File: src/rtl/console_uart_tx.sv
// console_uart_tx: buffers console bytes in a FIFO and serializes them as UART frames (LSB first, 1 stop bit).
// Optional build macro CONSOLE_UART_PARITY_EN inserts an even-parity bit between the data and stop bits.
module console_uart_tx #(
  parameter int unsigned CLK_DIV    = 434,
  parameter int unsigned FIFO_DEPTH = 8,
  parameter int unsigned FIFO_AW    = 3
) (
  input  logic             clk,
  input  logic             reset_n,
  input  logic             in_val,
  output logic             in_rdy,
  input  logic [7:0]       in_bits,
  output logic             uart_txd,
  output logic             busy,
  output logic [FIFO_AW:0] fifo_count
);

  localparam int unsigned CW = $clog2(CLK_DIV);
  localparam logic [CW-1:0]    BIT_LAST = CW'(CLK_DIV - 1);
  localparam logic [FIFO_AW:0] FULL     = (FIFO_AW+1)'(FIFO_DEPTH);
  localparam logic [FIFO_AW:0] ONE      = (FIFO_AW+1)'(1);
  localparam logic [FIFO_AW-1:0] PTR_ONE = FIFO_AW'(1);

`ifdef CONSOLE_UART_PARITY_EN
  typedef enum logic [2:0] {IDLE, START, DATA, PARITY, STOP} state_t;
`else
  typedef enum logic [1:0] {IDLE, START, DATA, STOP} state_t;
`endif

  state_t               state, state_next;
  logic [7:0]           mem [FIFO_DEPTH];
  logic [FIFO_AW-1:0]   wr_ptr, rd_ptr;
  logic [FIFO_AW:0]     count, count_next;
  logic [CW-1:0]        baud;
  logic [2:0]           idx;
  logic [7:0]           sh;
  logic                 reset_n_q;
  logic                 txd_next;
  logic                 push, pop, bit_end;
`ifdef CONSOLE_UART_PARITY_EN
  logic                 par;
`endif

  // in_rdy looks only at the pre-edge count, so a pop on a full FIFO never admits a same-edge push
  assign in_rdy     = reset_n_q && (count != FULL);
  assign push       = in_val && in_rdy;
  assign bit_end    = (baud == BIT_LAST);
  assign fifo_count = count;

  always_comb begin
    state_next = state;
    pop        = 1'b0;
    txd_next   = 1'b1;
    case (state)
      IDLE: begin
        if (count != '0) begin
          pop        = 1'b1;
          state_next = START;
        end
      end
      START: begin
        txd_next = 1'b0;
        if (bit_end) state_next = DATA;
      end
      DATA: begin
        txd_next = sh[0];
        if (bit_end && (idx == 3'd7)) begin
`ifdef CONSOLE_UART_PARITY_EN
          state_next = PARITY;
`else
          state_next = STOP;
`endif
        end
      end
`ifdef CONSOLE_UART_PARITY_EN
      PARITY: begin
        txd_next = par;
        if (bit_end) state_next = STOP;
      end
`endif
      STOP: begin
        // a queued byte starts its frame straight after the stop bit, with no idle bit
        if (bit_end) begin
          if (count != '0) begin
            pop        = 1'b1;
            state_next = START;
          end else begin
            state_next = IDLE;
          end
        end
      end
      default: state_next = IDLE;
    endcase
  end

  always_comb begin
    count_next = count;
    if (push && !pop)      count_next = count + ONE;
    else if (pop && !push) count_next = count - ONE;
  end

  always_ff @(posedge clk) begin
    if (!reset_n) begin
      state     <= IDLE;
      count     <= '0;
      wr_ptr    <= '0;
      rd_ptr    <= '0;
      baud      <= '0;
      idx       <= '0;
      sh        <= '0;
      uart_txd  <= 1'b1;
      busy      <= 1'b0;
      reset_n_q <= 1'b0;
`ifdef CONSOLE_UART_PARITY_EN
      par       <= 1'b0;
`endif
    end else begin
      reset_n_q <= 1'b1;
      state     <= state_next;
      count     <= count_next;
      uart_txd  <= txd_next;
      busy      <= (state_next != IDLE) || (count_next != '0);
      if (push) wr_ptr <= wr_ptr + PTR_ONE;
      if ((state == IDLE) || bit_end) baud <= '0;
      else                            baud <= baud + CW'(1);
      if (pop) begin
        sh     <= mem[rd_ptr];
        rd_ptr <= rd_ptr + PTR_ONE;
        idx    <= '0;
`ifdef CONSOLE_UART_PARITY_EN
        par    <= ^mem[rd_ptr];
`endif
      end else if ((state == DATA) && bit_end) begin
        sh  <= {1'b0, sh[7:1]};
        idx <= idx + 3'd1;
      end
    end
  end

  always_ff @(posedge clk) begin
    if (reset_n && push) mem[wr_ptr] <= in_bits;
  end

endmodule

File: config.mk
export PLATFORM = ihp-sg13g2
export DESIGN_NAME = console_uart_tx
export DESIGN_NICKNAME = d
export VERILOG_FILES = /design/src/rtl/console_uart_tx.sv
export SDC_FILE = /design/constraint.sdc
export NUM_CORES = 1
export LEC_CHECK = 0
export BUFFER_PORTS_ARGS = -buffer_cell sg13g2_buf_2
export CAP_MARGIN = 20
export CORE_UTILIZATION = 35
export DETAILED_ROUTE_END_ITERATION = 8
export HOLD_SLACK_MARGIN = 0.02
export PLACE_DENSITY_LB_ADDON = 0.05
export SLEW_MARGIN = 20
export SYNTH_ARGS = -nofsm -noshare
export SYNTH_HDL_FRONTEND = slang
export SYNTH_SLANG_ARGS = --single-unit
File: constraint.sdc
create_clock -name clk -period 1.3 [get_ports clk]
set_input_delay 0.195 -clock clk [delete_from_list [all_inputs] [get_ports clk]]
set_output_delay 0.195 -clock clk [all_outputs]
set_load 0.01 [all_outputs]
* Yosys cells after proc, flatten, opt, wreduce, memory -nomap -nowiden
Memories as Yosys holds them, arrays and structs flattened. A register that Yosys moved wholly into a read port is not among the register bits. Index checks and enable logic that the tools add are counted.
Word-level totals: flip-flop bits (word level) 35, RAM bits 64, output and inout port bits 7, memories kept 1
Memory list:
- mem | depth 8, bits a word 8, read ports 1, clocked after Yosys merged registers in 1, wr ports 1, line 31 | logic [7:0] mem [FIFO_DEPTH];
Cells by class: add/sub/neg operators 6, equality and inequality tests 6, multiplexer cells 19, bitwise logic cells 1, reductions and logical operators 18
Operator list (number):
- two-way mux 8 bit | 2
- adder 3 x 1 -> 3 bit, second input constant | 3
- adder 9 x 1 -> 9 bit, second input constant | 1
- equality test 9 bit, second input constant | 1
- two-way mux 2 bit | 4
- two-way mux 4 bit | 2
- one-hot mux 2 bit (4 select lines) | 1
- nonzero test 4 bit | 2
- logical AND 1 bit | 7
- two-way mux 1 bit | 6
- two-way mux 3 bit | 2
- adder 4 x 1 -> 4 bit, second input constant | 1
- equality test 2 bit, second input constant | 2
- inequality test 4 bit, second input constant | 1
- one-hot mux 1 bit (2 select lines) | 2
- nonzero test 2 bit | 2
- OR reduction 2 bit | 2
- subtractor 4 x 1 -> 4 bit, second input constant | 1
- equality test 3 bit, second input constant | 1
- equality test 2 x 1 -> 1 bit, second input constant | 1
- zero test 1 bit | 2
- zero test 2 bit | 1
- logical OR 1 bit | 2
- inverter 1 bit | 1

* Depth between registers and ports, before layout
Gate-level depths: netlist (run 1).
depth after elaboration 9, mapped depth 8

* Worst setup path before layout (run 1)
OpenSTA, ideal clock, no wires.
path type register to register, start register count[0] (netlist: fifo_count[0]), end memory mem[7][0], setup time 0.122 ns, data arrival time 1.043 ns, required time 1.178 ns, path slack 0.135 ns, stages on the path, launching flop included 9, path buffers 3, path through dfrbpq_1 > buf_8 > nor3_2 > a21oi_2 > and2_1 > buf_2 > nand2b_1 > buf_2 > mux2_1
On the way: cells in the longest elaborated chain, start to end 6
Ends and longest elaborated chain:
- start: declaration | line 33 | logic [FIFO_AW:0] count, count_next;
- start signal: assignment | line 120 | count <= count_next;
- inequality test 4 bit | line 45 | assign in_rdy = reset_n_q && (count != FULL);
- logical AND 1 bit | line 45
- logical AND 1 bit | line 46 | assign push = in_val && in_rdy;
- logical AND 1 bit | line 141 | if (reset_n && push) mem[wr_ptr] <= in_bits;
- two-way mux 1 bit | line 141
- two-way mux 1 bit (not written as such) | line 141
- end: declaration | line 31
No other way between the ends.

* Worst setup path in the final report (run 1)
start register baud[2], end register count[2] (netlist: fifo_count[2])
On the way: cells in the longest elaborated chain, start to end 6, elaborated cells between the ends (all ways) 8, those cells by class eq/ne (1); mux (4); reduce/logical (3)
Ends and longest elaborated chain:
- start: declaration | line 34 | logic [CW-1:0] baud;
- start signal: assignment | line 125 | else baud <= baud + CW'(1);
- equality test 9 bit (*) | line 47 | assign bit_end = (baud == BIT_LAST);
- two-way mux 1 bit (*) | line 83 | if (bit_end) begin
- one-hot mux 1 bit (2 select lines) (*) | line 54 | case (state)
- logical AND 1 bit / zero test 1 bit (equally long branches) | line 99, 98
- two-way mux 4 bit / logical AND 1 bit (equally long branches) | line 99, 98
- two-way mux 4 bit (*) | line 98 | if (push && !pop) count_next = count + ONE;
Every way passes the cells marked *; elsewhere a longest branch is shown, timed or not. A chain may end at the register's enable or synchronous reset.

==> impl_metrics.ini, run 1 <==
[worst_hold_path]
hold_path.class = in2reg

[detailed_routing]
wl_per_cell_um = 25.0
routed_wl_mm = 13.8
drt_iter0_drc = 117
viasPerCell = 5.54
drtPass1Iterations = 4
vias = 3063
dr_wl_metal4_um = 85
wl_metal3_mm = 6.14
drt-metal2-wl_mm = 7.62
antenna_left = 0
drcViolationCount = 0

[timing]
worst_pin_slew_ns = 0.256
setup_ws_ns = 0.0677
slew_viol_final = 0
holdWs_ns = 0.139
drv_fanout = 1
fmax_ghz = 0.812
slew_headroom = 0.898
period_share = 0.948
grt_setup_unrepaired = true
final-setup-viol-count = 0
layout_min_cycle_time_ns = 1.23
hold_viol = 0
fin_skew_ns = 0.00343

[synthesis]
postSynthAreaPerCell_um2 = 22.4
yosys.cell_types.count = 32
syn_area_um2 = 8970
ys_ff_latch = 102
ys_warn_count = 1
ys_seq_area_frac = 0.557
netlist_instances = 401

[place]
place_ws_ns = 0.0227
gp_congestion = 0.457
dpl-instance-area_um2 = 9840
io_buffers = 17
dp_hpwl_mm = 9.72

[setup_path]
cp_cell_sequence = or2_1 -> or4_1 -> buf_4 -> a21oi_2 -> mux2_1 -> mux2_1
cpMostUsedCell = mux2_1
cp-end-kind = flip-flop
worstSetupStartpointType = flip-flop
crit_fanout = 6
cpPeakStageDelay_ns = 0.21
arrival_ns = 1.42
path_class = reg2reg
crit_slowest_cell = or4_1
cp.required_ns = 1.48

[die]
fp.dieW_um = 195
die_area_um2 = 38100
ioPinCount = 18
row_count = 41
core_area_um2 = 24700
taps = 0
start_util = 0.363
die_h_um = 195

[power_and_ir_drop]
clkPwrFrac = 0.290
p_leak_nw = 932
p_sw_frac = 0.195
p_comb_frac = 0.185
ir_drop_mv = 8.52
switchingPower_mw = 1.89
p_int_mw = 7.79
finalPower_mw = 9.68
p_seq_frac = 0.525
p_per_area_nw_per_um2 = 901

[job]
maxCapViolCount = 0

[layout]
final_core_util = 0.435
antenna_cells = 0
post-route-cell-area_um2 = 10700
drive_gt1_frac = 0.108
num-nets-final = 556
layout-area-overhead-vs-synth_pct = 19.7

[clock_tree]
htree_levels = 4
clockBufferDepth = 2
root_buffer = buf_8
cts-hold-fix-buffers = 0
insertion_delay_ns = 0.30
cts.sinks = 102
cts_tree = built
clk_pin_slew_ns = 0.03
cts_buffers = 17

[grt]
grt_antenna_before_repair = 0
grt_use_total = 0.0517
grt_max_degree = 17
grt_pass1_wl_mm = 22.1
first_global_vias = 3348
grt_overflow = 0

[run_status]
outcome = complete, but fails checks
violations = fanout limit
per-layer routing:
metal   global-route usage  up-vias  part of all wire
Metal1                   -     1691                 -
Metal2               0.127     1356              0.55
Metal3              0.0843       16              0.44
Metal4                   0        0            0.0061
Metal5                   0        -                 0
worst paths after layout:
path | slack [ns] | cells after the start | from | to
min | 0.14 | 2 | in_bits[2] | mem[7][2]
min reg2reg | 0.30 | 2 | sh[7] | sh[7]
max reg2reg | 0.07 | 6 | baud[2] | fifo_count[2]
max | 0.07 | 6 | baud[2] | fifo_count[2]
cell families (layout without fill, tap and decap cells):
kind of cell              count (synthesis)  count (layout)  share of synthesized area
and+or+nand+nor                         121             121                      0.122
muxes                                    87              87                      0.212
xor gates and xnor gates                 17              17                     0.0275
other                                     1             102                   0.000809
DFF                                     102             102                      0.557
AOI/OAI and AO/OA                        28              28                     0.0301
buffers and inverters                    45              96                     0.0510
registers in the layout, indices dropped and copies added, names as in the netlist, 2 cells and up, named ones only:
name        cells
mem            64
fifo_count      4
baud            9
state           2
sh              8
rd_ptr          3
wr_ptr          3
idx             3
power by group through the flow:
| stage | registers [mW] | logic, mW | clock network, mW |
|---|---|---|---|
| floorplan | 5.08 | 1.47 | 0 |
| detailed placement | 5.13 | 1.74 | 0 |
| global route | 5.13 | 1.99 | 3.00 |
| global placement | 5.12 | 1.73 | 0 |
| finish | 5.09 | 1.79 | 2.81 |
| CTS | 5.09 | 1.75 | 2.88 |
metrics by stage:
step / cells / TNS, ns
6_report: 553 / 0
3_5_place_dp: 521 / 0
4_1_cts: 548 / 0
2_1_floorplan: 502 / 0
3_3_place_gp: 521 / 0
5_1_grt: 553 / -0.0776
cells in the final DEF, fill, tap and decap left out, types with 2 or more instances in the layout:
cell type / netlist / final
buf_16: 0 / 16
buf_8: 5 / 4
nor2b_1: 10 / 10
buf_2: 12 / 20
xnor2_1: 8 / 8
buf_1: 18 / 29
a21oi_1: 13 / 12
and3_1: 8 / 8
nand4_1: 5 / 5
nand3_1: 25 / 25
nor3_2: 1 / 2
tiehi: 1 / 102
or2_1: 4 / 4
nand2b_1: 5 / 5
or4_1: 2 / 2
mux2_1: 71 / 71
nor3_1: 3 / 2
nor2_1: 25 / 25
inv_1: 5 / 15
dfrbpq_1: 102 / 102
nand2_1: 20 / 20
a21oi_2: 2 / 3
buf_4: 5 / 12
xor2_1: 9 / 9
and2_1: 7 / 7
o21ai_1: 11 / 11
mux4_1: 16 / 16
nand3b_1: 2 / 2
cells in the mapped netlist:
master    count  share of area
and4_1        1         0.0016
buf_8         5          0.013
buf_1        18          0.015
nor3_2        1         0.0018
nand2_1      20          0.016
tiehi         1        0.00081
a21oi_2       2         0.0032
or2_1         4         0.0040
nand3_1      25          0.025
inv_1         5         0.0030
and3_1        8          0.011
nor3_1        3         0.0030
nor4_1        2         0.0024
nand2b_2      1         0.0016
or4_1         2         0.0032
dfrbpq_1    102           0.56
o21ai_1      11          0.011
a22oi_1       1         0.0012
xor2_1        9          0.015
buf_2        12          0.012
nor2_1       25          0.020
buf_4         5         0.0081
mux4_1       16          0.068
nand3b_1      2         0.0028
nand2b_1      5         0.0051
nor2b_1      10          0.010
nand4_1       5         0.0061
and2_1        7         0.0071
a21o_1        1         0.0014
xnor2_1       8          0.013
a21oi_1      13          0.013
mux2_1       71           0.14
timing repair:
item,4_1_cts,5_1_grt
gates resized for setup,0,10
setup endpoints to repair,0,37
setup buffers,0,5
worst max-delay path, delay by kind of cell, from the launching register on:
family | cells | cell delay [ns]
AO/OA/AOI/OAI | 1 | 0.14
buffers and inverters | 1 | 0.10
flip-flops | 1 | 0.20
multiplexers | 2 | 0.35
AND/OR/NAND/NOR | 2 | 0.33
final cells by class:
cell class                      instances  area, um2
Tie cell                              102        740
Inverter                                5       27.2
Clock buffer                           17        749
Timing Repair Buffer                   64        637
Clock inverter                         10       54.4
Multi-Input combinational cell        253       3530
Fill cell                            1455      14000
Sequential cell                       102       5000
No activity file was read; power rests on OpenSTA's default activity.
==> run 2, diff against run 1 <==
Settings changed: CORE_UTILIZATION 35 to 55, PLACE_DENSITY_LB_ADDON 0.05 to 0.1.
==> impl_metrics.ini, run 2 (synthesized netlist as in run 1, its figures left out) <==
[setup_path]
r2r_cells = 7
cp.required_ns = 1.52
cp_top_family = simple AND/OR/NAND/NOR gates
crit_slowest_cell = buf_1
cp_cell_sequence = nand3b_1 -> buf_1 -> nor4_1 -> buf_1 -> nand3_1 -> nand3_1 -> and3_1
arrival_ns = 1.43
crit_buf_inv = 2
timing.rr.end = sh[2]
crit_fanout = 8
cp-end-kind = flip-flop
rrSetupSlack_ns = 0.09
path_class = reg2reg
cpPeakStageDelay_ns = 0.22
worstSetupStartpointType = flip-flop
r2r-start = baud[7]

[detailed_routing]
drcViolationCount = 0
wl_metal3_mm = 5.49
drt_iter0_drc = 173
highest_layer = Metal4
vias = 3041
drt-metal2-wl_mm = 7.42
wl_per_cell_um = 23.7
drtPass1Iterations = 4
viasPerCell = 5.55
dr_wl_metal4_um = 100
antenna_left = 0
routed_wl_mm = 13.0

[die]
die_h_um = 163
start_util = 0.565
die_area_um2 = 26500
core_area_um2 = 15900
ioPinCount = 18
row_count = 33
fp.dieW_um = 163
taps = 0

[power_and_ir_drop]
switchingPower_mw = 1.72
p_sw_frac = 0.201
p_int_mw = 6.85
ir_drop_mv = 8.59
p_seq_frac = 0.595
p_per_area_nw_per_um2 = 832
p_leak_nw = 404
clkPwrFrac = 0.200
p_comb_frac = 0.204

[run_status]
outcome = complete, but fails checks
violations = fanout limit

[timing]
setup_ws_ns = 0.0906
fmax_ghz = 0.827
period_share = 0.930
worst_pin_slew_ns = 0.197
holdWs_ns = 0.101
slew_viol_final = 0
fin_skew_ns = 0.00674
layout_min_cycle_time_ns = 1.21
drv_fanout = 1
hold_viol = 0
final-setup-viol-count = 0
slew_headroom = 0.921

[layout]
layout-area-overhead-vs-synth_pct = 14.9
antenna_cells = 0
final_core_util = 0.650
fillers = 760
final_cell_mix = tiehi, dfrbpq_1, mux2_1, buf_1
num-nets-final = 551
largest_reg_flops = 64
reg.largest.list = mem: 64 flops, baud: 9 flops, sh: 8 flops
largest-register = mem
layout_commonest_cell = tiehi
drive_gt1_frac = 0.106

[worst_hold_path]
whs_endpoint = mem[3][6]
hold_start = in_bits[6]
worstHoldPathCells = 2
hold_path.class = in2reg

[place]
io_buffers = 17
gp_congestion = 0.454
dp_hpwl_mm = 9.46
place_ws_ns = 0.0804

[clock_tree]
cts_buffers = 17
cts_tree = built
clk_pin_slew_ns = 0.04
insertion_delay_ns = 0.34
clockBufferDepth = 2
htree_levels = 4
cts.sinks = 102
root_buffer = buf_4

[grt]
grt_antenna_before_repair = 0
grt_max_degree = 17
grt_overflow = 0
grt_use_total = 0.0713
grt_pass1_wl_mm = 21.2
first_global_vias = 3281

[job]
maxCapViolCount = 0
## run 2: stage by stage
step                      cell area, um2  setup TNS [ns]  std cells  power [mW]
after floorplan                     9700               0        502        6.55
after global placement              9790               0        515        6.80
after detailed placement            9790               0        515        6.85
after CTS                          10200               0        542        8.56
after global routing               10300        -0.00434        548        8.96
final                              10300               0        548        8.57
## run 2: layer usage
| layer | up-vias | track usage |
|---|---|---|
| Metal4 | 0 | 0.000867 |
| Metal3 | 25 | 0.108 |
| Metal2 | 1344 | 0.185 |
| Metal1 | 1672 | - |
| Metal5 | - | 0 |
## run 2: repair_timing
action | 4_1_cts | 5_1_grt
endpoints found under the setup margin | 0 | 51
setup buffers | 0 | 6
hold endpoints to repair | 0 | 0
resized for setup | 0 | 8
hold buffers | 0 | 0
## run 2: power by group through the flow
stage	clock network (mW)	registers [mW]	logic, mW
5_1_grt	1.88	5.15	1.93
6_report	1.72	5.10	1.75
3_5_place_dp	0	5.15	1.70
3_3_place_gp	0	5.14	1.66
4_1_cts	1.75	5.10	1.71
2_1_floorplan	0	5.08	1.47
## run 2: layout make-up
type | count | area (um2) | area share
Tie cell | 102 | 740 | 0.0718
Multi-Input combinational cell | 253 | 3510 | 0.341
Sequential cell | 102 | 5000 | 0.485
Clock buffer | 17 | 392 | 0.0380
Timing Repair Buffer | 59 | 579 | 0.0562
Clock inverter | 10 | 54.4 | 0.00528
Inverter | 5 | 27.2 | 0.00264
## run 2: worst max-delay path by stage
stage	startpoint	endpoint	slack, ns	depth (start not counted)
floorplan	fifo_count[0]	mem[7][0]	0.13	8
global placement	in_val	mem[5][7]	0.1	7
detailed placement	in_val	mem[5][3]	0.08	7
CTS	baud[7]	sh[0]	0.07	7
global route	fifo_count[3]	sh[6]	-0.004	6
finish	baud[7]	sh[2]	0.09	7
==> run 3, diff against run 2 <==
Settings changed: BUFFER_PORTS_ARGS -buffer_cell sg13g2_buf_2 to unset, DONT_BUFFER_PORTS set to 1, SETUP_SLACK_MARGIN set to 0.1, SLEW_MARGIN 20 to unset.
==> impl_metrics.ini, run 3 (synthesized netlist as in run 1, its figures left out) <==
[run_status]
outcome = complete, but fails checks
violations = fanout limit

[setup_path]
path_class = reg2reg
cp.depth = 6
worstSetupStartpointType = flip-flop
arrival_ns = 1.43
crit_buf_inv = 1
worstSetupEndpoint = fifo_count[3]
cp_top_family = simple AND/OR/NAND/NOR gates
crit_slowest_cell = or4_1
cp.required_ns = 1.52
crit_fanout = 4
cp_cell_sequence = nand3b_1 -> or4_1 -> buf_1 -> or2_1 -> a22oi_1 -> mux2_1
r2r-start = baud[1]
cp-end-kind = flip-flop
worstSetupStartpoint = baud[1]
rrSetupSlack_ns = 0.09
cpPeakStageDelay_ns = 0.27
r2r_cells = 6
timing.rr.end = fifo_count[3]

[place]
place_ws_ns = 0.0518
gp_congestion = 0.448
io_buffers = 0
dp_hpwl_mm = 9.05

[detailed_routing]
routed_wl_mm = 13.2
vias = 3079
drtPass1Iterations = 5
drt_iter0_drc = 150
highest_layer = Metal4
wl_per_cell_um = 23.9
dr_wl_metal4_um = 139
drt-metal2-wl_mm = 7.50
viasPerCell = 5.57
drcViolationCount = 0
antenna_left = 0
wl_metal3_mm = 5.55

[layout]
layout_commonest_cell = tiehi
layout-area-overhead-vs-synth_pct = 16.8
drive_gt1_frac = 0.0976
final_core_util = 0.661
largest_reg_flops = 64
final_cell_mix = tiehi, dfrbpq_1, mux2_1, buf_1
reg.largest.list = mem: 64 flops, baud: 9 flops, sh: 8 flops
num-nets-final = 556
largest-register = mem
antenna_cells = 0

[timing]
fmax_ghz = 0.827
final-setup-viol-count = 0
grt_setup_unrepaired = true
holdWs_ns = 0.0411
drv_fanout = 2
fin_skew_ns = 0.00346
setup_ws_ns = 0.0913
slew_headroom = 0.896
worst_pin_slew_ns = 0.261
period_share = 0.930
slew_viol_final = 0
hold_viol = 0
setup_tns_ns = 0
layout_min_cycle_time_ns = 1.21

[clock_tree]
clockBufferDepth = 2
htree_levels = 4
cts_tree = built
clk_pin_slew_ns = 0.04
cts.sinks = 102
insertion_delay_ns = 0.34
root_buffer = buf_4
cts_buffers = 17

[power_and_ir_drop]
p_comb_frac = 0.205
finalPower_mw = 8.58
switchingPower_mw = 1.72
p_leak_nw = 402
p_int_mw = 6.86
clkPwrFrac = 0.201
p_seq_frac = 0.594
p_sw_frac = 0.201
p_per_area_nw_per_um2 = 819
ir_drop_mv = 7.60

[die]
core_area_um2 = 15900
fp.dieW_um = 163
taps = 0
die_h_um = 163
row_count = 33
start_util = 0.565
ioPinCount = 18
die_area_um2 = 26500

[grt]
grt_overflow = 0
grt_max_degree = 23
grt_use_total = 0.0719
grt_pass1_wl_mm = 21.5
first_global_vias = 3315
grt_antenna_before_repair = 0

[worst_hold_path]
hold_start = reset_n
hold_path.class = in2reg

[job]
maxCapViolCount = 0
[run 3: repair_timing]
action | CTS | global route
gates resized for setup | 10 | 16
setup buffers | 9 | 9
pin swaps | 5 | 18
setup endpoints to repair | 37 | 94
endpoints found under the hold margin | 78 | 14
hold buffers | 8 | 1
[run 3: per-stage QoR]
stage | cell area [um2] | instances
2_1_floorplan | 9700 | 502
3_3_place_gp | 9620 | 499
3_5_place_dp | 9620 | 499
4_1_cts | 10300 | 543
5_1_grt | 10500 | 553
6_report | 10500 | 553
[run 3: final cells by class]
| class | instances | area (um2) |
|---|---|---|
| inverters | 5 | 27.2 |
| clock inverters | 10 | 54.4 |
| repair buffers | 64 | 717 |
| flip-flops and latches | 102 | 5010 |
| clock buffers | 17 | 392 |
| multi-input cells | 253 | 3540 |
| tie cells | 102 | 740 |
| fillers | 717 | 5390 |
[run 3: worst register-to-register path, delay by kind of cell, from the launching register on]
kind	cells	stage delay [ns]
simple gates	3	0.51
flops	1	0.19
mux	1	0.18
compound gates	1	0.12
buf+inv	1	0.10
[run 3: how the worst min path moves through the flow]
stage,end,slack (ns),depth (start not counted)
after floorplan,reset_n_q,0.23,0
after detailed placement,reset_n_q,0.24,0
after global routing,wr_ptr[1],0.03,2
final,wr_ptr[0],0.04,2
after global placement,reset_n_q,0.23,0
after CTS,reset_n_q,-0.12,0
[run 3: power groups by stage]
stage | combinational (mW) | sequential, mW | clock (mW)
global route | 1.94 | 5.14 | 1.90
detailed placement | 1.63 | 5.14 | 0
CTS | 1.74 | 5.10 | 1.77
floorplan | 1.47 | 5.08 | 0
finish | 1.76 | 5.10 | 1.73
global placement | 1.60 | 5.13 | 0
[run 3: routing by layer]
metal | GRT usage | up-vias
Metal1 | - | 1689
Metal4 | 0 | 0
Metal2 | 0.192 | 1361
Metal3 | 0.106 | 29
Metal5 | 0 | -
